Note: the PDK is modified. The flow below ran on ASAP7 with modified .lib files, in which the cells' delays, pin capacitances and power were randomly rescaled. The results are therefore not those of the original ASAP7. The other PDK files (.lef, .gds, wire RC) are unchanged.

[config.mk]
export PLATFORM = asap7
export DESIGN_NAME = sevenseg_display_scheduler
export DESIGN_NICKNAME = d
export VERILOG_FILES = /design/src/rtl/sevenseg_pkg.sv /design/src/rtl/rr_arbiter_pick.sv /design/src/rtl/sevenseg_display_scheduler.sv
export SDC_FILE = /design/constraint.sdc
export NUM_CORES = 1
export LEC_CHECK = 0
export BUFFER_PORTS_ARGS = -buffer_cell BUFx2_ASAP7_75t_R
export CAP_MARGIN = 20
export CORE_MARGIN = 1
export CORE_UTILIZATION = 42
export CORNER = WC
export CTS_CLUSTER_SIZE = 28
export DETAILED_ROUTE_END_ITERATION = 12
export GPL_ROUTABILITY_DRIVEN = 0
export HOLD_SLACK_MARGIN = 15.0
export PLACE_DENSITY = 0.72
export SETUP_SLACK_MARGIN = 15.0
export SYNTH_ARGS = -nofsm -noshare
export SYNTH_HDL_FRONTEND = slang
export SYNTH_SLANG_ARGS = --single-unit
export WC_NLDM_LIB_FILES = /design/modified/asap7sc7p5t_AO_RVT_SS_nldm_211120.lib /design/modified/asap7sc7p5t_INVBUF_RVT_SS_nldm_220122.lib /design/modified/asap7sc7p5t_OA_RVT_SS_nldm_211120.lib /design/modified/asap7sc7p5t_SIMPLE_RVT_SS_nldm_211120.lib /design/modified/asap7sc7p5t_SEQ_RVT_SS_nldm_220123.lib
[constraint.sdc]
# times in ps, capacitances in fF
create_clock -name i_CLK -period 327 [get_ports i_CLK]
set_input_delay 0 -clock i_CLK [delete_from_list [all_inputs] [get_ports i_CLK]]
set_output_delay 0 -clock i_CLK [all_outputs]
set_load 1 [all_outputs]
[src/rtl/sevenseg_pkg.sv]
// rtl/sevenseg_pkg.sv - shared widths and state encoding for the seven-segment display scheduler
package sevenseg_pkg;

    localparam int BIN_W  = 13;
    localparam int BCD_W  = 16;
    localparam int DIGITS = 4;
    localparam int IDX_W  = 3;

    localparam logic [2:0] ST_IDLE    = 3'd0;
    localparam logic [2:0] ST_ARB     = 3'd1;
    localparam logic [2:0] ST_START   = 3'd2;
    localparam logic [2:0] ST_WAIT_DV = 3'd3;
    localparam logic [2:0] ST_SHOW    = 3'd4;

    typedef enum logic [2:0] {
        IDLE    = ST_IDLE,
        ARB     = ST_ARB,
        START   = ST_START,
        WAIT_DV = ST_WAIT_DV,
        SHOW    = ST_SHOW
    } state_t;

endpackage

[src/rtl/rr_arbiter_pick.sv]
// rtl/rr_arbiter_pick.sv - combinational round-robin pick starting after the last owner
module rr_arbiter_pick
    import sevenseg_pkg::*;
#(
    parameter int N = 4
) (
    input  logic [N-1:0]     req,
    input  logic [IDX_W-1:0] ptr,
    output logic [N-1:0]     grant,
    output logic [IDX_W-1:0] idx,
    output logic             any
);

    logic [7:0]       req_ext;
    logic [IDX_W-1:0] k;

    // Search ptr+1, ptr+2, ... wrapping, so the previous owner is considered last.
    always_comb begin
        req_ext = 8'(req);
        idx     = '0;
        any     = 1'b0;
        k       = '0;
        for (int i = 1; i <= N; i++) begin
            k = IDX_W'((int'(ptr) + i) % N);
            if (!any && req_ext[k]) begin
                any = 1'b1;
                idx = k;
            end
        end
    end

    assign grant = any ? (N'(1) << idx) : '0;

endmodule

[src/rtl/sevenseg_display_scheduler.sv]
// rtl/sevenseg_display_scheduler.sv - time-shares the 4-digit display among requesters via a handshaked BCD converter
module sevenseg_display_scheduler
    import sevenseg_pkg::*;
#(
    parameter int NUM_REQ        = 4,
    parameter int HOLD_CYCLES    = 25_000_000,
    parameter int TIMEOUT_CYCLES = 64
) (
    input  logic                     i_CLK,
    input  logic                     i_RESET,
    input  logic [NUM_REQ-1:0]       i_Req,
    input  logic [BIN_W*NUM_REQ-1:0] i_Values,
    output logic [NUM_REQ-1:0]       o_Grant,
    output logic [2:0]               o_Source,
    output logic [BIN_W-1:0]         o_Bin,
    output logic                     o_Bin_Start,
    input  logic [BCD_W-1:0]         i_BCD,
    input  logic                     i_BCD_DV,
    output logic [BCD_W-1:0]         o_BCD4x4,
    output logic                     o_Valid,
    output logic                     o_Timeout
);

    localparam int HOLD_W = $clog2(HOLD_CYCLES);
    localparam int TMO_W  = $clog2(TIMEOUT_CYCLES);
    localparam logic [HOLD_W-1:0] HOLD_LAST = HOLD_W'(HOLD_CYCLES - 1);
    localparam logic [TMO_W-1:0]  TMO_LAST  = TMO_W'(TIMEOUT_CYCLES - 1);

    state_t             state;
    logic [IDX_W-1:0]   ptr;
    logic [HOLD_W-1:0]  hold_cnt;
    logic [TMO_W-1:0]   tmo_cnt;

    logic [NUM_REQ-1:0] arb_grant;
    logic [IDX_W-1:0]   arb_idx;
    logic               arb_any;
    logic [BIN_W-1:0]   vals [8];

    for (genvar g = 0; g < 8; g++) begin : g_vals
        if (g < NUM_REQ) begin : g_used
            assign vals[g] = i_Values[BIN_W*g +: BIN_W];
        end else begin : g_pad
            assign vals[g] = '0;
        end
    end

    rr_arbiter_pick #(
        .N(NUM_REQ)
    ) u_arb (
        .req  (i_Req),
        .ptr  (ptr),
        .grant(arb_grant),
        .idx  (arb_idx),
        .any  (arb_any)
    );

    always_ff @(posedge i_CLK) begin
        if (i_RESET) begin
            state       <= IDLE;
            ptr         <= IDX_W'(NUM_REQ - 1);
            hold_cnt    <= '0;
            tmo_cnt     <= '0;
            o_Grant     <= '0;
            o_Source    <= '0;
            o_Bin       <= '0;
            o_Bin_Start <= 1'b0;
            o_BCD4x4    <= '0;
            o_Valid     <= 1'b0;
            o_Timeout   <= 1'b0;
        end else begin
            o_Bin_Start <= 1'b0;
            o_Timeout   <= 1'b0;
            case (state)
                IDLE: begin
                    if (|i_Req) state <= ARB;
                end
                ARB: begin
                    // Start pulse is registered here so it is high for exactly the START cycle.
                    if (arb_any) begin
                        o_Grant     <= arb_grant;
                        o_Source    <= arb_idx;
                        ptr         <= arb_idx;
                        o_Bin       <= vals[arb_idx];
                        o_Bin_Start <= 1'b1;
                        state       <= START;
                    end else begin
                        state <= IDLE;
                    end
                end
                START: begin
                    tmo_cnt <= '0;
                    state   <= WAIT_DV;
                end
                WAIT_DV: begin
                    if (i_BCD_DV) begin
                        o_BCD4x4 <= i_BCD;
                        o_Valid  <= 1'b1;
                        hold_cnt <= '0;
                        state    <= SHOW;
                    end else if (tmo_cnt == TMO_LAST) begin
                        o_Timeout <= 1'b1;
                        o_Grant   <= '0;
                        state     <= ARB;
                    end else begin
                        tmo_cnt <= tmo_cnt + 1'b1;
                    end
                end
                SHOW: begin
                    if (hold_cnt == HOLD_LAST) begin
                        o_Grant <= '0;
                        state   <= ARB;
                    end else begin
                        hold_cnt <= hold_cnt + 1'b1;
                    end
                end
                default: state <= IDLE;
            endcase
        end
    end

endmodule

[asap7_excerpts/config.mk]
# Some lines of asap7/config.mk
# The design's config.mk overrides what is set with ?=.
export DONT_USE_CELLS          = *x1p*_ASAP7* *xp*_ASAP7*
export DONT_USE_CELLS          += SDF* ICG*
export MIN_ROUTING_LAYER       ?= M2
export MIN_CLK_ROUTING_LAYER   ?= M4
export MAX_ROUTING_LAYER       ?= M7
[asap7_excerpts/tech.lef]
# Some lines of asap7/lef/asap7_tech_1x_201209.lef
LAYER M1
  TYPE ROUTING ;
  DIRECTION VERTICAL ;
  PITCH 0.036 ;
  WIDTH 0.018 ;
END M1
LAYER M2
  TYPE ROUTING ;
  DIRECTION HORIZONTAL ;
  WIDTH 0.018 ;
  PITCH 0.045 0.036 ;
END M2
LAYER M3
  TYPE ROUTING ;
  DIRECTION VERTICAL ;
  PITCH 0.036 ;
  WIDTH 0.018 ;
END M3
LAYER M4
  TYPE ROUTING ;
  DIRECTION HORIZONTAL ;
  PITCH 0.048 ;
  WIDTH 0.024 ;
END M4
LAYER M5
  TYPE ROUTING ;
  DIRECTION VERTICAL ;
  PITCH 0.048 ;
  WIDTH 0.024 ;
END M5
LAYER M6
  TYPE ROUTING ;
  DIRECTION HORIZONTAL ;
  PITCH 0.064 ;
  WIDTH 0.032 ;
END M6
LAYER M7
  TYPE ROUTING ;
  DIRECTION VERTICAL ;
  PITCH 0.064 ;
  WIDTH 0.032 ;
  TYPE ROUTING ;
  DIRECTION VERTICAL ;
END M7
# Some lines of asap7/lef/asap7sc7p5t_28_R_1x_220121a.lef
SITE asap7sc7p5t
  CLASS CORE ;
  SIZE 0.054 BY 0.270 ;
END asap7sc7p5t
[asap7_excerpts/setRC.tcl]
# Some lines of asap7/setRC.tcl
# Resistance in kohm and capacitance in fF, per um of wire. Final timing uses extracted values instead.
set_layer_rc -layer M2 -resistance 4.62311E-02 -capacitance 1.84542E-01
set_layer_rc -layer M3 -resistance 3.63251E-02 -capacitance 1.53955E-01
set_layer_rc -layer M4 -resistance 2.03083E-02 -capacitance 1.89434E-01
set_layer_rc -layer M5 -resistance 1.93005E-02 -capacitance 1.71593E-01
set_layer_rc -layer M6 -resistance 1.18619E-02 -capacitance 1.76146E-01
set_layer_rc -layer M7 -resistance 1.25311E-02 -capacitance 1.47030E-01
set_wire_rc -signal -resistance 3.23151E-02 -capacitance 1.73323E-01
set_wire_rc -clock -resistance 5.13971E-02 -capacitance 1.44549E-01
[asap7_excerpts/modified/cells.lib]
/* Modified .lib (not the original ASAP7 values) */
/* Excerpt of the modified library that the flow read. It holds, for a selection of cell families,
   the type with the most total area after synthesis of run 1. It also covers part of the worst
   setup path after synthesis of run 1. Delay tables are given for some arcs of that path, cut to
   the rows and columns near its slews and loads. The other tables are samples, cut to their first
   index points. All files have the units and conditions of the first. Everything else is left out.
   */
/* /design/modified/asap7sc7p5t_AO_RVT_SS_nldm_211120.lib (modified) */
library (asap7sc7p5t_AO_RVT_SS_nldm_211120) {
  delay_model : table_lookup;
  capacitive_load_unit (1,ff);
  leakage_power_unit : "1pW";
  time_unit : "1ps";
  voltage_unit : "1V";
  input_threshold_pct_fall : 50;
  input_threshold_pct_rise : 50;
  nom_voltage : 0.63;
  output_threshold_pct_fall : 50;
  output_threshold_pct_rise : 50;
  slew_lower_threshold_pct_fall : 10;
  slew_lower_threshold_pct_rise : 10;
  slew_upper_threshold_pct_fall : 90;
  slew_upper_threshold_pct_rise : 90;
  lu_table_template (delay_template_7x7_x1) {
    variable_1 : input_net_transition;
    variable_2 : total_output_net_capacitance;
  }
  cell (AO21x1_ASAP7_75t_R) {
    area : 0.08748;
    leakage_power () {
      value : 1898.73;
    }
    pin (Y) {
      direction : output;
      function : "(A1 * A2) + (B)";
      max_capacitance : 46.08;
      timing () {
        related_pin : "A1";
        timing_sense : positive_unate;
        timing_type : combinational;
        cell_rise (delay_template_7x7_x1) {
          index_1 ("5, 10, 20");
          index_2 ("0.72, 1.44");
          values ( \
            "15.6995, 19.0402", \
            "16.5028, 19.8456", \
            "18.0567, 21.3776" \
          );
        }
      }
    }
    pin (A1) {
      direction : input;
      capacitance : 0.627697;
    }
    pin (A2) {
      direction : input;
      capacitance : 0.644467;
    }
    pin (B) {
      direction : input;
      capacitance : 0.645552;
    }
  }
}
/* /design/modified/asap7sc7p5t_INVBUF_RVT_SS_nldm_220122.lib (modified) */
library (asap7sc7p5t_INVBUF_RVT_SS_nldm_211120) {
  lu_table_template (delay_template_7x7_x1) {
    variable_1 : input_net_transition;
    variable_2 : total_output_net_capacitance;
  }
  power_lut_template (power_template_7x7_x1) {
    variable_1 : input_transition_time;
    variable_2 : total_output_net_capacitance;
  }
  cell (BUFx12f_ASAP7_75t_R) {
    area : 0.26244;
    pin (Y) {
      direction : output;
      function : "A";
      max_capacitance : 368.64;
      timing () {
        related_pin : "A";
        timing_sense : positive_unate;
        timing_type : combinational;
        cell_rise (delay_template_7x7_x1) {
          index_1 ("5, 10, 20");
          index_2 ("5.76, 11.52");
          values ( \
            "19.2447, 22.8672", \
            "20.9952, 24.6188", \
            "24.3417, 27.9418" \
          );
        }
      }
    }
    pin (A) {
      direction : input;
      capacitance : 2.56743;
    }
  }
  cell (BUFx2_ASAP7_75t_R) {
    area : 0.0729;
    leakage_power () {
      value : 2112.21;
    }
    pin (Y) {
      direction : output;
      function : "A";
      max_capacitance : 92.16;
      internal_power () {
        related_pin : "A";
        rise_power (power_template_7x7_x1) {
          index_1 ("5, 10");
          index_2 ("1.44, 2.88, 5.76");
          values ( \
            "0.113655, 0.118832, 0.122883", \
            "0.112084, 0.117087, 0.121182" \
          );
        }
      }
    }
    pin (A) {
      direction : input;
      capacitance : 0.59767;
    }
  }
  cell (INVx1_ASAP7_75t_R) {
    area : 0.04374;
    leakage_power () {
      value : 650.585;
    }
    pin (Y) {
      direction : output;
      function : "!A";
      max_capacitance : 46.08;
      timing () {
        related_pin : "A";
        timing_sense : negative_unate;
        timing_type : combinational;
        cell_rise (delay_template_7x7_x1) {
          index_1 ("5, 10");
          index_2 ("0.72, 1.44");
          values ( \
            "8.34627, 12.2836", \
            "9.83262, 13.7971" \
          );
        }
      }
    }
    pin (A) {
      direction : input;
      capacitance : 0.54404;
    }
  }
}
/* /design/modified/asap7sc7p5t_OA_RVT_SS_nldm_211120.lib (modified) */
library (asap7sc7p5t_OA_RVT_SS_nldm_211120) {
  lu_table_template (delay_template_7x7_x1) {
    variable_1 : input_net_transition;
    variable_2 : total_output_net_capacitance;
  }
  power_lut_template (power_template_7x7_x1) {
    variable_1 : input_transition_time;
    variable_2 : total_output_net_capacitance;
  }
  cell (OA211x2_ASAP7_75t_R) {
    area : 0.11664;
    leakage_power () {
      value : 1705.99;
    }
    pin (Y) {
      direction : output;
      function : "(A1 * B * C) + (A2 * B * C)";
      max_capacitance : 92.16;
      timing () {
        related_pin : "A1";
        timing_sense : positive_unate;
        timing_type : combinational;
        cell_rise (delay_template_7x7_x1) {
          index_1 ("5, 10, 20, 40");
          index_2 ("1.44, 2.88, 5.76");
          values ( \
            "22.322, 26.1715, 32.6151", \
            "23.1406, 26.9806, 33.4321", \
            "24.8878, 28.739, 35.1792", \
            "28.6374, 32.4478, 38.8843" \
          );
        }
      }
      internal_power () {
        related_pin : "C";
        when : "(!A1 * A2 * B)";
        rise_power (power_template_7x7_x1) {
          index_1 ("5, 10");
          index_2 ("1.44, 2.88, 5.76");
          values ( \
            "0.0879644, 0.0902696, 0.0935472", \
            "0.0875509, 0.0898628, 0.0931708" \
          );
        }
      }
    }
    pin (A1) {
      direction : input;
      capacitance : 0.461568;
    }
    pin (A2) {
      direction : input;
      capacitance : 0.491031;
    }
    pin (B) {
      direction : input;
      capacitance : 0.372241;
    }
    pin (C) {
      direction : input;
      capacitance : 0.382659;
    }
  }
}
/* /design/modified/asap7sc7p5t_SIMPLE_RVT_SS_nldm_211120.lib (modified) */
library (asap7sc7p5t_SIMPLE_RVT_SS_nldm_211120) {
  lu_table_template (delay_template_7x7_x1) {
    variable_1 : input_net_transition;
    variable_2 : total_output_net_capacitance;
  }
  cell (AND2x2_ASAP7_75t_R) {
    area : 0.08748;
    leakage_power () {
      value : 1648.68;
    }
    pin (Y) {
      direction : output;
      function : "(A * B)";
      max_capacitance : 92.16;
    }
    pin (A) {
      direction : input;
      capacitance : 0.407221;
    }
    pin (B) {
      direction : input;
      capacitance : 0.446253;
    }
  }
  cell (AND4x1_ASAP7_75t_R) {
    area : 0.10206;
    pin (Y) {
      direction : output;
      function : "(A * B * C * D)";
      max_capacitance : 46.08;
      timing () {
        related_pin : "C";
        timing_sense : positive_unate;
        timing_type : combinational;
        cell_rise (delay_template_7x7_x1) {
          index_1 ("10, 20, 40, 80, 160");
          index_2 ("0.72, 1.44");
          values ( \
            "36.4147, 41.8391", \
            "38.1332, 43.5465", \
            "41.3806, 46.7623", \
            "46.9621, 52.4933", \
            "55.7751, 61.5178" \
          );
        }
      }
    }
    pin (A) {
      direction : input;
      capacitance : 0.503286;
    }
    pin (B) {
      direction : input;
      capacitance : 0.464956;
    }
    pin (C) {
      direction : input;
      capacitance : 0.461651;
    }
    pin (D) {
      direction : input;
      capacitance : 0.479098;
    }
  }
  cell (NAND2x1_ASAP7_75t_R) {
    area : 0.08748;
    leakage_power () {
      value : 968.905;
    }
    pin (Y) {
      direction : output;
      function : "(!A) + (!B)";
      max_capacitance : 46.08;
      timing () {
        related_pin : "A";
        timing_sense : negative_unate;
        timing_type : combinational;
        cell_rise (delay_template_7x7_x1) {
          index_1 ("5, 10");
          index_2 ("0.72, 1.44, 2.88");
          values ( \
            "9.66157, 12.7251, 18.7231", \
            "10.7228, 13.8127, 19.8356" \
          );
        }
      }
    }
    pin (A) {
      direction : input;
      capacitance : 0.897152;
    }
    pin (B) {
      direction : input;
      capacitance : 0.896711;
    }
  }
  cell (NOR2x1_ASAP7_75t_R) {
    area : 0.08748;
    leakage_power () {
      value : 1758.29;
    }
    pin (Y) {
      direction : output;
      function : "(!A * !B)";
      max_capacitance : 46.08;
      timing () {
        related_pin : "A";
        timing_sense : negative_unate;
        timing_type : combinational;
        cell_rise (delay_template_7x7_x1) {
          index_1 ("5, 10, 20");
          index_2 ("0.72, 1.44");
          values ( \
            "13.108, 17.4791", \
            "14.6422, 19.0457", \
            "17.2981, 21.7345" \
          );
        }
      }
    }
    pin (A) {
      direction : input;
      capacitance : 1.01542;
    }
    pin (B) {
      direction : input;
      capacitance : 1.03211;
    }
  }
  cell (OR2x6_ASAP7_75t_R) {
    area : 0.17496;
    pin (Y) {
      direction : output;
      function : "(A) + (B)";
      max_capacitance : 184.32;
      timing () {
        related_pin : "A";
        timing_sense : positive_unate;
        timing_type : combinational;
        cell_rise (delay_template_7x7_x1) {
          index_1 ("20, 40, 80");
          index_2 ("2.88, 5.76");
          values ( \
            "18.7563, 21.1661", \
            "22.9708, 25.3661", \
            "29.8096, 32.3216" \
          );
        }
      }
    }
    pin (A) {
      direction : input;
      capacitance : 1.01582;
    }
    pin (B) {
      direction : input;
      capacitance : 1.00051;
    }
  }
  cell (OR3x1_ASAP7_75t_R) {
    area : 0.08748;
    leakage_power () {
      value : 1466.12;
    }
    pin (Y) {
      direction : output;
      function : "(A) + (B) + (C)";
      max_capacitance : 46.08;
    }
    pin (A) {
      direction : input;
      capacitance : 0.587622;
    }
    pin (B) {
      direction : input;
      capacitance : 0.546666;
    }
    pin (C) {
      direction : input;
      capacitance : 0.547224;
    }
  }
  cell (TIELOx1_ASAP7_75t_R) {
    area : 0.04374;
    leakage_power () {
      value : 2.62773;
    }
    pin (L) {
      direction : output;
      function : "0";
    }
  }
  cell (XOR2x2_ASAP7_75t_R) {
    area : 0.16038;
    leakage_power () {
      value : 4081.5;
    }
    pin (Y) {
      direction : output;
      function : "(A * !B) + (!A * B)";
      max_capacitance : 92.16;
      timing () {
        related_pin : "A";
        timing_sense : positive_unate;
        timing_type : combinational;
        when : "!B";
        cell_rise (delay_template_7x7_x1) {
          index_1 ("5, 10");
          index_2 ("1.44, 2.88, 5.76");
          values ( \
            "20.4099, 24.1823, 30.6822", \
            "21.3098, 25.0742, 31.5695" \
          );
        }
      }
    }
    pin (A) {
      direction : input;
      capacitance : 0.720167;
    }
    pin (B) {
      direction : input;
      capacitance : 0.765983;
    }
  }
}
/* /design/modified/asap7sc7p5t_SEQ_RVT_SS_nldm_220123.lib (modified) */
library (asap7sc7p5t_SEQ_RVT_SS_nldm_220123) {
  lu_table_template (delay_template_7x7) {
    variable_1 : input_net_transition;
    variable_2 : total_output_net_capacitance;
  }
  power_lut_template (passive_power_template_7x1) {
    variable_1 : input_transition_time;
  }
  cell (DFFHQNx1_ASAP7_75t_R) {
    area : 0.2916;
    leakage_power () {
      value : 2392.66;
    }
    pin (QN) {
      direction : output;
      function : "IQN";
      max_capacitance : 46.08;
      timing () {
        related_pin : "CLK";
        timing_sense : non_unate;
        timing_type : rising_edge;
        cell_rise (delay_template_7x7) {
          index_1 ("5, 10");
          index_2 ("1.44, 2.88, 5.76, 11.52");
          values ( \
            "51.2782, 59.6614, 73.8059, 99.2652", \
            "52.4855, 60.8725, 75.0145, 100.476" \
          );
        }
      }
    }
    pin (CLK) {
      direction : input;
      capacitance : 0.558298;
      internal_power () {
        when : "(!D * !QN)";
        fall_power (passive_power_template_7x1) {
          index_1 ("5, 10, 20");
          values ( \
            "0.270781, 0.269519, 0.267061" \
          );
        }
      }
    }
    pin (D) {
      direction : input;
      capacitance : 0.655908;
    }
    ff (IQN,IQNN) {
      clocked_on : "CLK";
      next_state : "!D";
    }
  }
}
(results with the modified .lib)
# ---- The excerpt's cells in the synthesized netlist of run 1
# cell count total_area_um2
set synth_cells_by_type {}
lappend synth_cells_by_type {DFFHQNx1 74 21.578}
lappend synth_cells_by_type {OA211x2 39 4.549}
lappend synth_cells_by_type {BUFx2 53 3.864}
lappend synth_cells_by_type {OR3x1 42 3.674}
lappend synth_cells_by_type {AND2x2 34 2.974}
lappend synth_cells_by_type {AO21x1 34 2.974}
lappend synth_cells_by_type {INVx1 61 2.668}
lappend synth_cells_by_type {NAND2x1 14 1.225}
lappend synth_cells_by_type {NOR2x1 10 0.875}
lappend synth_cells_by_type {XOR2x2 4 0.642}
lappend synth_cells_by_type {BUFx12f 2 0.525}
lappend synth_cells_by_type {AND4x1 5 0.510}
lappend synth_cells_by_type {OR2x6 1 0.175}
lappend synth_cells_by_type {TIELOx1 1 0.044}
lappend synth_cells_by_type {{types not in the excerpt (22)} 124 13.851}
lappend synth_cells_by_type {{all cells} 498 60.128}

# ---- Cell delays on the worst setup path before layout of run 1
# Ideal clock, no wire load.
dict set report synth_launch {
  path_type {register to register}
  launch_clock_arrival_ps 0.0
}
# cell arc edges input_slew_ps fanout output_load_fF cell_delay_ps
set synth_path_arcs {}
lappend synth_path_arcs {DFFHQNx1 {CLK to QN} {rise to rise} 0.0 5 3.09 59.5}
lappend synth_path_arcs {AND4x1 {C to Y} {rise to rise} 41.3 1 0.46 39.6}
lappend synth_path_arcs {AND4x1 {C to Y} {rise to rise} 16.3 2 1.30 41.8}
lappend synth_path_arcs {AND5x2 {C to Y} {rise to rise} 26.2 8 5.95 63.7}
lappend synth_path_arcs {OR2x6 {A to Y} {rise to rise} 46.7 1 2.57 23.9}
lappend synth_path_arcs {BUFx12f {A to Y} {rise to rise} 9.2 6 6.71 21.3}
lappend synth_path_arcs {BUFx12f {A to Y} {rise to rise} 13.9 10 6.74 22.9}
lappend synth_path_arcs {OA211x2 {A1 to Y} {rise to rise} 14.0 1 1.32 23.5}
lappend synth_path_arcs {BUFx6f {A to Y} {rise to rise} 12.9 1 0.66 18.9}
dict set report synth_capture {
  arrival_time_ps 315.2
  required_time_ps 309.1
  slack_ps -6.1
}

(results with the modified .lib)
==> results.yml, run 1 <==
status:
  status: "finished clean"
drt:
  drtAntennaViolNets: 0
  post_drt_wl_per_cell_um: 1.86
  route.detailed.drc: 0
  route.vias.total: 5654
  m2_wire_length_um: 519
  routed.top_layer: "M7"
  m4RoutedLength_um: 138
  first_pass_iters: 3
  finalWirelength_um: 1590
  detail_route.vias_per_cell: 6.60
  iter_0_drt_violations: 102
  routed-wl-m3_um: 819
pwr:
  cellLeakagePower_nw: 1060
  share_clk_of_total_power: 0.251
  power-per-cell-area_mw_per_mm2: 7550
  power_switching_share: 0.442
  netSwitchingPower_w: 0.000279
  intPower_w: 0.000351
  pwr-share-seq: 0.284
  worst_ir_drop_vdd_uv: 2860
  power.combinational.fraction: 0.464
final_layout:
  final_net_count: 839
  final_design_area_no_fill_um2: 83.6
  antenna_cells: 0
  syn_to_final_growth_pct: 39.0
  layout-drive-gt1-share: 0.611
  post-route-util: 0.590
synth:
  async_flop_share: 0
  synth_instances: 498
  synth_top_area_share: 0.359
  yosysUniqueCellTypes: 36
  synthDominantAreaCellType: "DFFHQNx1"
  ys.warnings.count: 1
  yosys.cell_count.top_type: "DFFHQNx1"
  postSynthNetCount: 573
  ys_top_cells_by_area: "DFFHQNx1 36%, OA211x2 7.6%, BUFx2 6.4%"
  ys_seq_elements: 74
  dominantRegCellSynth: "DFFHQNx1"
  syn_avg_cell_area_um2: 0.121
  synthTopCellsByCount: "74 x DFFHQNx1, 61 x INVx1, 53 x BUFx2"
  synth_seq_area_share: 0.359
  synthesis.area_um2: 60.1
die:
  core.rowCount: 44
  die_w_um: 14.0
  start_util: 0.424
  overall_die_height_um: 14.0
  fp.coreArea_um2: 142
  io_pins: 114
  dieArea_um2: 195
critical_path:
  worstPathRequired_ps: 401
  worst-path-max-fanout: 5
  cp_num_buf_inv: 0
  critical_path.endpoint_type: "register"
  critical-path-slowest-cell: "DFFHQNx1"
  timing.critical_path.slowest_cell_delay_ps: 72
  timing.critical_path.max_delay_family: "simple AND/OR/NAND/NOR gates"
  cp_cell_sequence: "AND4x1 -> AND4x1 -> AND5x2 -> OR5x1 -> OR3x1 -> AND3x1"
  startpoint_type: "register"
  crit_arrival_ps: 393
  cp_common_cell: "AND4x1"
  critical_path_class: "register to register"
grt:
  globalRoute.totalOverflow: 0
  global_route.usage.total: 0.0843
  first_global_vias: 5108
  grt_first_pass_wirelength_um: 2180
  grt_max_degree: 42
placement:
  place.port_buffers: 112
  detailed_place_hpwl_um: 868
  placed_cell_area_um2: 66.3
sta:
  fin_setup_tns_ps: 0
  worst_pin_slew_ps: 140
  worst_slew_margin_relative_to_its_limit: 0.562
  fin_crit_sh: 0.976
  timing.fmax_ghz: 3.13
  setup_viol: 0
  report.final.slew_viol_count: 0
  clock_skew_ps: 7.28
  final-hold-violation-count: 0
  rsz0062_at_grt: "true"
  final_period_minus_worst_setup_slack_ps: 319
clock_tree:
  clock_sinks: 74
  ctsLongestPathBuffers: 2
  clk_pin_slew_worst_paths_ps: 43
  total_clock_buffers_created_by_cts: 9
  cts-root-buf: "BUFx4"
  cts_tree: "built"
  clk_latency_ps: 90
  depth_of_the_cts_h_tree: 3
min_path:
  hold_class: "input port to register"
job:
  drv.max_cap_violation_count: 0
final cells by class:
class | instances | area (um^2)
well taps | 88 | 2.57
clock buffers | 10 | 1.36
fillers | 613 | 58.2
flip-flops and latches | 74 | 21.6
multi-input cells | 300 | 30.7
repair buffers | 317 | 23.2
tie cells | 1 | 0.0437
clock inverters | 6 | 1.49
inverters | 61 | 2.70
through the flow:
step                      hold WS (ps)  power, W  instances  setup WS (ps)
final                             18.5  0.000631        857           7.89
after global routing              15.9  0.000651        857           3.23
after CTS                        -22.7  0.000608        795           11.0
after detailed placement          34.8  0.000432        645           16.9
after global placement            35.2  0.000430        645           19.5
after floorplan                   5.59  0.000406        498           2.22
power groups by stage:
stage	combinational (W)	sequential (W)	clock, W
after global placement	0.000245	0.000185	0
final	0.000293	0.000180	0.000159
after global routing	0.000304	0.000181	0.000166
after detailed placement	0.000246	0.000185	0
after floorplan	0.000223	0.000183	0
after CTS	0.000268	0.000180	0.000160
logic make-up (layout without fill, tap and decap cells):
logic type      after synthesis  after routing  synth area share
simple gates                164            166             0.254
other cells                   1              1          0.000727
compound gates              130            130             0.240
flops                        74             74             0.359
buf+inv                     125            394             0.136
xor+xnor                      4              4            0.0107
tightest hold or removal path: cells and delay by family:
kind | cells | cell delay [ps]
AOI/OAI and AO/OA | 2 | 36
buffers and inverters | 3 | 62
and+or+nand+nor | 1 | 11
cell usage in the layout, fill, tap and decap left out, types with 2 or more instances in the layout:
master / Yosys / layout
AND2x2: 34 / 33
AND2x4: 1 / 2
AND3x1: 12 / 12
AND4x1: 5 / 5
AO21x1: 34 / 34
AOI211x1: 2 / 2
AOI21x1: 7 / 7
BUFx2: 53 / 314
BUFx3: 3 / 3
BUFx4: 0 / 9
CKINVDCx5p33: 0 / 3
DFFHQNx1: 74 / 74
INVx1: 61 / 59
INVx2: 0 / 2
INVx4: 0 / 2
NAND2x1: 14 / 12
NAND2x2: 0 / 2
NOR2x1: 10 / 11
OA211x2: 39 / 39
OA21x2: 24 / 24
OAI21x1: 14 / 14
OAI22x1: 3 / 3
OR2x2: 23 / 23
OR3x1: 42 / 41
OR4x1: 13 / 13
OR5x1: 6 / 6
XOR2x2: 4 / 4
state kept, by name (all words and copies together) (netlist names):
signal and count:
hold_cnt 25, o_BCD4x4 16, o_Bin 13, tmo_cnt 6, o_Grant 4, state 3
o_Source 2, ptr 2, o_Bin_Start 1, o_Timeout 1, o_Valid 1
routing by layer:
| layer | vias to the layer above | global-route usage |
|---|---|---|
| M7 | - | 0 |
| M6 | 2 | 0 |
| M5 | 2 | 0.0360 |
| M4 | 121 | 0.0202 |
| M3 | 426 | 0.183 |
| M2 | 2900 | 0.168 |
| M1 | 2203 | - |
timing repair:
item / 4_1_cts / 5_1_grt
setup endpoints to repair: 3 / 31
pin swaps: 0 / 1
setup buffers: 0 / 3
gates cloned: 0 / 2
hold endpoints to repair: 66 / 13
resized for setup: 0 / 3
hold buffers: 134 / 57
worst paths after layout:
path	start	end	slack (ps)	depth (start not counted)
min reg2reg	o_Grant[1]	o_Grant[1]	48	1
max	hold_cnt[8]	hold_cnt[21]	8	6
min	i_Values[47]	o_Bin[8]	19	6
max reg2reg	hold_cnt[8]	hold_cnt[21]	8	6
Note: power is estimated with default switching activity, not from simulation.
==> run 2, diff against run 1 <==
- CORE_UTILIZATION: 42 -> 43
- PLACE_DENSITY: 0.72 -> 0.73
(results with the modified .lib)
==> results.yml, run 2 (synthesis gave the netlist of run 1 again) <==
status:
  status: "finished clean"
min_path:
  hold_class: "input port to register"
final_layout:
  antenna_cells: 0
  final_design_area_no_fill_um2: 82.3
  top_register: "hold_cnt"
  syn_to_final_growth_pct: 36.8
  layout-drive-gt1-share: 0.614
  most_common_cell_after_layout_fill_and_taps_aside: "BUFx2"
  reg.largest.list: "hold_cnt (25), o_BCD4x4 (16), o_Bin (13)"
  largest_register_ffs: 25
  final_net_count: 841
  post-route-util: 0.602
  commonest_cells_after_routing_fill_and_taps_aside: "314 x BUFx2, 74 x DFFHQNx1, 59 x INVx1"
critical_path:
  critical_path.endpoint_type: "register"
  critical_path_class: "register to register"
  worstPathRequired_ps: 399
  worst-path-max-fanout: 6
  startpoint_type: "register"
  crit_arrival_ps: 385
  ff2ff_setup_slack_ps: 14
clock_tree:
  ctsLongestPathBuffers: 2
  cts-root-buf: "BUFx4"
  clk_latency_ps: 88
  clk_pin_slew_worst_paths_ps: 37
  total_clock_buffers_created_by_cts: 9
  clock_sinks: 74
  cts_tree: "built"
  depth_of_the_cts_h_tree: 3
die:
  overall_die_height_um: 13.8
  start_util: 0.440
  io_pins: 114
  dieArea_um2: 191
  fp.coreArea_um2: 137
  core.rowCount: 43
  die_w_um: 13.8
placement:
  dpl_worst_slack_ps: 15.1
  detailed_place_hpwl_um: 869
  place.port_buffers: 112
  placed_cell_area_um2: 66.3
drt:
  iter_0_drt_violations: 131
  m4RoutedLength_um: 123
  route.detailed.drc: 0
  first_pass_iters: 4
  m2_wire_length_um: 502
  finalWirelength_um: 1550
  drtAntennaViolNets: 0
  routed-wl-m3_um: 810
  detail_route.vias_per_cell: 6.53
  route.vias.total: 5591
  post_drt_wl_per_cell_um: 1.81
sta:
  worst_slew_margin_relative_to_its_limit: 0.584
  report.final.slew_viol_count: 0
  final-hold-violation-count: 0
  rsz0062_at_grt: "true"
  setup_viol: 0
  layout_setup_ws_ps: 14.1
  worst_pin_slew_ps: 133
  fin_crit_sh: 0.957
  clock_skew_ps: 7.01
  final_period_minus_worst_setup_slack_ps: 313
  timing.fmax_ghz: 3.20
  fin_setup_tns_ps: 0
pwr:
  pwr-share-seq: 0.299
  p_total_w: 0.000599
  intPower_w: 0.000339
  power_switching_share: 0.433
  power-per-cell-area_mw_per_mm2: 7280
  worst_ir_drop_vdd_uv: 2900
  share_clk_of_total_power: 0.213
  power.combinational.fraction: 0.488
  cellLeakagePower_nw: 1060
  netSwitchingPower_w: 0.000260
grt:
  global_route.usage.total: 0.0863
  grt_first_pass_wirelength_um: 2170
  globalRoute.totalOverflow: 0
  first_global_vias: 5014
  grt_max_degree: 42
job:
  drv.max_cap_violation_count: 0
-- run 2: timing repair --
| item | CTS | global route |
|---|---|---|
| resized for setup | 0 | 3 |
| setup buffers | 2 | 7 |
| setup endpoints to repair | 2 | 29 |
| hold endpoints to repair | 64 | 14 |
| hold buffers | 133 | 55 |
-- run 2: power by group through the flow --
stage | Clock, W | Sequential (W) | Combinational, W
after detailed placement | 0 | 0.000185 | 0.000250
after CTS | 0.000128 | 0.000180 | 0.000272
after global routing | 0.000135 | 0.000181 | 0.000304
after global placement | 0 | 0.000185 | 0.000248
after floorplan | 0 | 0.000183 | 0.000223
final | 0.000128 | 0.000179 | 0.000292
-- run 2: critical path, stage by stage (launching register included) --
cell and delay, ps:
DFFHQNx1 66, BUFx3 33, OR5x1 42, OR3x1 39
OR4x1 45, INVx2 15, AND4x1 37, OA21x2 19
-- run 2: final cells by class --
cell class,instances,area [um^2]
Fill cell,614,54.4
Tie cell,1,0.0437
Sequential cell,74,21.6
Clock inverter,3,0.204
Tap cell,86,2.51
Clock buffer,12,1.27
Multi-Input combinational cell,298,30.4
Inverter,61,2.71
Timing Repair Buffer,321,23.5
-- run 2: routing by layer --
metal	global-route usage	vias to the layer above	part of all wire
M7	0	-	0
M6	0	0	0
M5	0.0503	0	0.075
M4	0.0196	117	0.079
M3	0.179	391	0.52
M2	0.173	2882	0.32
M1	-	2201	-
-- run 2: metrics by stage --
step / hold WS, ps / std cells
after floorplan: 5.59 / 498
after global placement: 35.1 / 644
after detailed placement: 34.8 / 644
after CTS: -22.8 / 794
after global routing: 16.0 / 856
final: 19.4 / 856
-- run 2: path summary, 6_finish.rpt --
path,startpoint,end,cells past startpoint
max,hold_cnt[7],hold_cnt[24],7
min,i_Values[18],o_Bin[5],6
max reg2reg,hold_cnt[7],hold_cnt[24],7
min reg2reg,o_Grant[3],o_Grant[3],1
==> run 3, diff against run 2 <==
- ABC_AREA: unset -> 1
- PLACE_DENSITY: 0.73 -> 0.72
(results with the modified .lib)
==> results.yml, run 3 <==
drt:
  drtAntennaViolNets: 0
  iter_0_drt_violations: 76
  post_drt_wl_per_cell_um: 1.87
  route.vias.total: 6515
  route.detailed.drc: 0
  detail_route.vias_per_cell: 6.24
  first_pass_iters: 4
  finalWirelength_um: 1950
synth:
  synth_seq_area_share: 0.298
  yosys.cell_count.top_type: "INVx1"
  synthesis.area_um2: 72.3
  synth_top_area_share: 0.298
  syn_avg_cell_area_um2: 0.120
  synthDominantAreaCellType: "DFFHQNx1"
  ys_seq_elements: 74
  ys_top_cells_by_area: "DFFHQNx1 30%, NAND2x1 9.1%, OAI21x1 8.5%"
  synthTopCellsByCount: "109 x INVx1, 75 x NAND2x1, 74 x DFFHQNx1"
  yosysUniqueCellTypes: 33
  synth_instances: 604
  dominantRegCellSynth: "DFFHQNx1"
  ys.warnings.count: 1
  postSynthNetCount: 679
  async_flop_share: 0
critical_path:
  timing.critical_path.max_delay_family: "buffers and inverters"
  timing.critical_path.slowest_cell_delay_ps: 65
  critical_path_class: "register to register"
  critical_path.endpoint_type: "register"
  critical-path-slowest-cell: "DFFHQNx1"
  worstPathRequired_ps: 404
  startpoint_type: "register"
  crit_arrival_ps: 418
  cp_num_buf_inv: 4
  worst-path-max-fanout: 8
  cp_cell_sequence: "BUFx6f -> INVx8 -> NAND2x2 -> NAND3x2 -> NAND2x2 -> OAI21x1 -> BUFx3 -> AOI21x1 -> BUFx6f -> OAI21x1 -> AOI21x1 -> OA31x2"
clock_tree:
  cts-root-buf: "BUFx4"
  total_clock_buffers_created_by_cts: 9
  clk_latency_ps: 89
  cts_tree: "built"
  clk_pin_slew_worst_paths_ps: 37
  clock_sinks: 74
  depth_of_the_cts_h_tree: 3
  ctsLongestPathBuffers: 2
final_layout:
  final_net_count: 1021
  top_register: "hold_cnt"
  largest_register_ffs: 25
  most_common_cell_after_layout_fill_and_taps_aside: "BUFx2"
  layout-drive-gt1-share: 0.517
  reg.largest.list: "hold_cnt (25), o_BCD4x4 (16), o_Bin (13)"
  antenna_cells: 0
  post-route-util: 0.621
  syn_to_final_growth_pct: 40.5
  commonest_cells_after_routing_fill_and_taps_aside: "356 x BUFx2, 109 x INVx1, 74 x DFFHQNx1"
die:
  io_pins: 114
  core.rowCount: 47
  start_util: 0.442
  overall_die_height_um: 15.0
  fp.coreArea_um2: 164
  die_w_um: 15.0
  dieArea_um2: 224
placement:
  dpl_worst_slack_ps: -1.47
  detailed_place_hpwl_um: 1140
  place.port_buffers: 112
grt:
  first_global_vias: 6070
  grt_first_pass_wirelength_um: 2730
  grt_max_degree: 33
  globalRoute.totalOverflow: 0
  global_route.usage.total: 0.0917
pwr:
  cellLeakagePower_nw: 1250
  worst_ir_drop_vdd_uv: 5970
  power-per-cell-area_mw_per_mm2: 12200
sta:
  fin_setup_tns_ps: -98.5
  report.final.slew_viol_count: 0
  final_period_minus_worst_setup_slack_ps: 341
  worst_slew_margin_relative_to_its_limit: 0.443
  timing.fmax_ghz: 2.93
  setup_viol: 14
  layout_setup_ws_ps: -14.2
  fin_crit_sh: 1.04
  clock_skew_ps: 6.81
  worst_pin_slew_ps: 178
  rsz0062_at_grt: "true"
  final-hold-violation-count: 0
status:
  status: "complete, but fails checks"
  violations_in_the_final_reports: "setup timing"
min_path:
  hold_class: "input port to register"
job:
  drv.max_cap_violation_count: 0
[run 3: cell count changes after synthesis, moves of 11 or more]
cell     previous run  this run
NAND2x2             0        11
BUFx2              53        32
NAND2x1            14        75
NAND3x1             0        29
OR2x2              23         9
INVx1              61       109
AO21x1             34        12
OR3x1              42        30
AOI21x1             7        45
OAI21x1            14        53
OA211x2            39        18
AND2x2             34         4
[run 3: per-layer routing]
| layer | vias to the layer above | wire (um) | share of wire | global-route usage |
|---|---|---|---|---|
| M3 | 373 | 1080 | 0.55 | 0.202 |
| M4 | 84 | 151 | 0.077 | 0.0267 |
| M5 | 0 | 85 | 0.044 | 0.0282 |
| M6 | 0 | 0 | 0 | 0 |
| M2 | 3447 | 640 | 0.33 | 0.185 |
| M7 | - | 0 | 0 | 0 |
| M1 | 2611 | - | - | - |
[run 3: kinds of logic (layout without fill, tap and decap cells)]
group                  Yosys count  after routing  synth area share
AO/OA/AOI/OAI                  165            165             0.275
XOR/XNOR                         7              7            0.0157
flip-flops                      74             74             0.298
AND/OR/NAND/NOR                191            191             0.272
other                            1              1          0.000605
buffers and inverters          166            512             0.138
[run 3: worst reg2reg max path: cells and delay by family (launching register included)]
| family | cells | stage delay, ps |
|---|---|---|
| simple gates | 3 | 50 |
| buf+inv | 4 | 116 |
| compound gates | 5 | 98 |
| flops | 1 | 65 |
[run 3: where the power goes]
| group | total [W] | switching (W) | internal, W | leakage [nW] |
|---|---|---|---|---|
| sequential | 0.000191 | 0.0000194 | 0.000172 | 146 |
| combinational | 0.000908 | 0.000599 | 0.000308 | 1070 |
| clock | 0.000146 | 0.0000897 | 0.0000559 | 33.0 |
| total | 0.00125 | 0.000708 | 0.000536 | 1250 |
[run 3: final timing paths]
path	startpoint	endpoint	slack (ps)	depth (start not counted)
setup reg to reg	ptr[0]	o_Bin[2]	-14	12
setup / recovery	ptr[0]	o_Bin[2]	-14	12
hold reg to reg	hold_cnt[10]	hold_cnt[10]	51	1
hold / removal	i_Values[46]	o_Bin[7]	17	9
[run 3: cell type report]
cell class / instances / area [um^2]
Timing Repair Buffer: 376 / 28.3
Tap cell: 94 / 2.74
Fill cell: 724 / 62.1
Multi-Input combinational cell: 363 / 41.3
Tie cell: 1 / 0.0437
Sequential cell: 74 / 21.6
Clock inverter: 5 / 0.598
Clock buffer: 10 / 1.36
Inverter: 121 / 5.69
[run 3: what timing repair did]
| item | in CTS | in global routing |
|---|---|---|
| endpoints found under the setup margin | 19 | 34 |
| hold endpoints to repair | 62 | 13 |
| resized for setup | 12 | 7 |
| hold buffers | 163 | 64 |
| setup buffers | 2 | 4 |
| gates cloned | 2 | 0 |
| pin swaps | 6 | 11 |
[run 3: through the flow]
step                      cell area (um^2)  power (W)  hold slack (ps)  cells
final                                  102    0.00125             17.2   1044
after global routing                   102    0.00129             15.8   1044
after CTS                             96.3    0.00119            -42.0    976
after detailed placement              81.8   0.000996             38.9    794
after global placement                81.8   0.000982             38.8    794
after floorplan                       72.4   0.000898             19.2    604
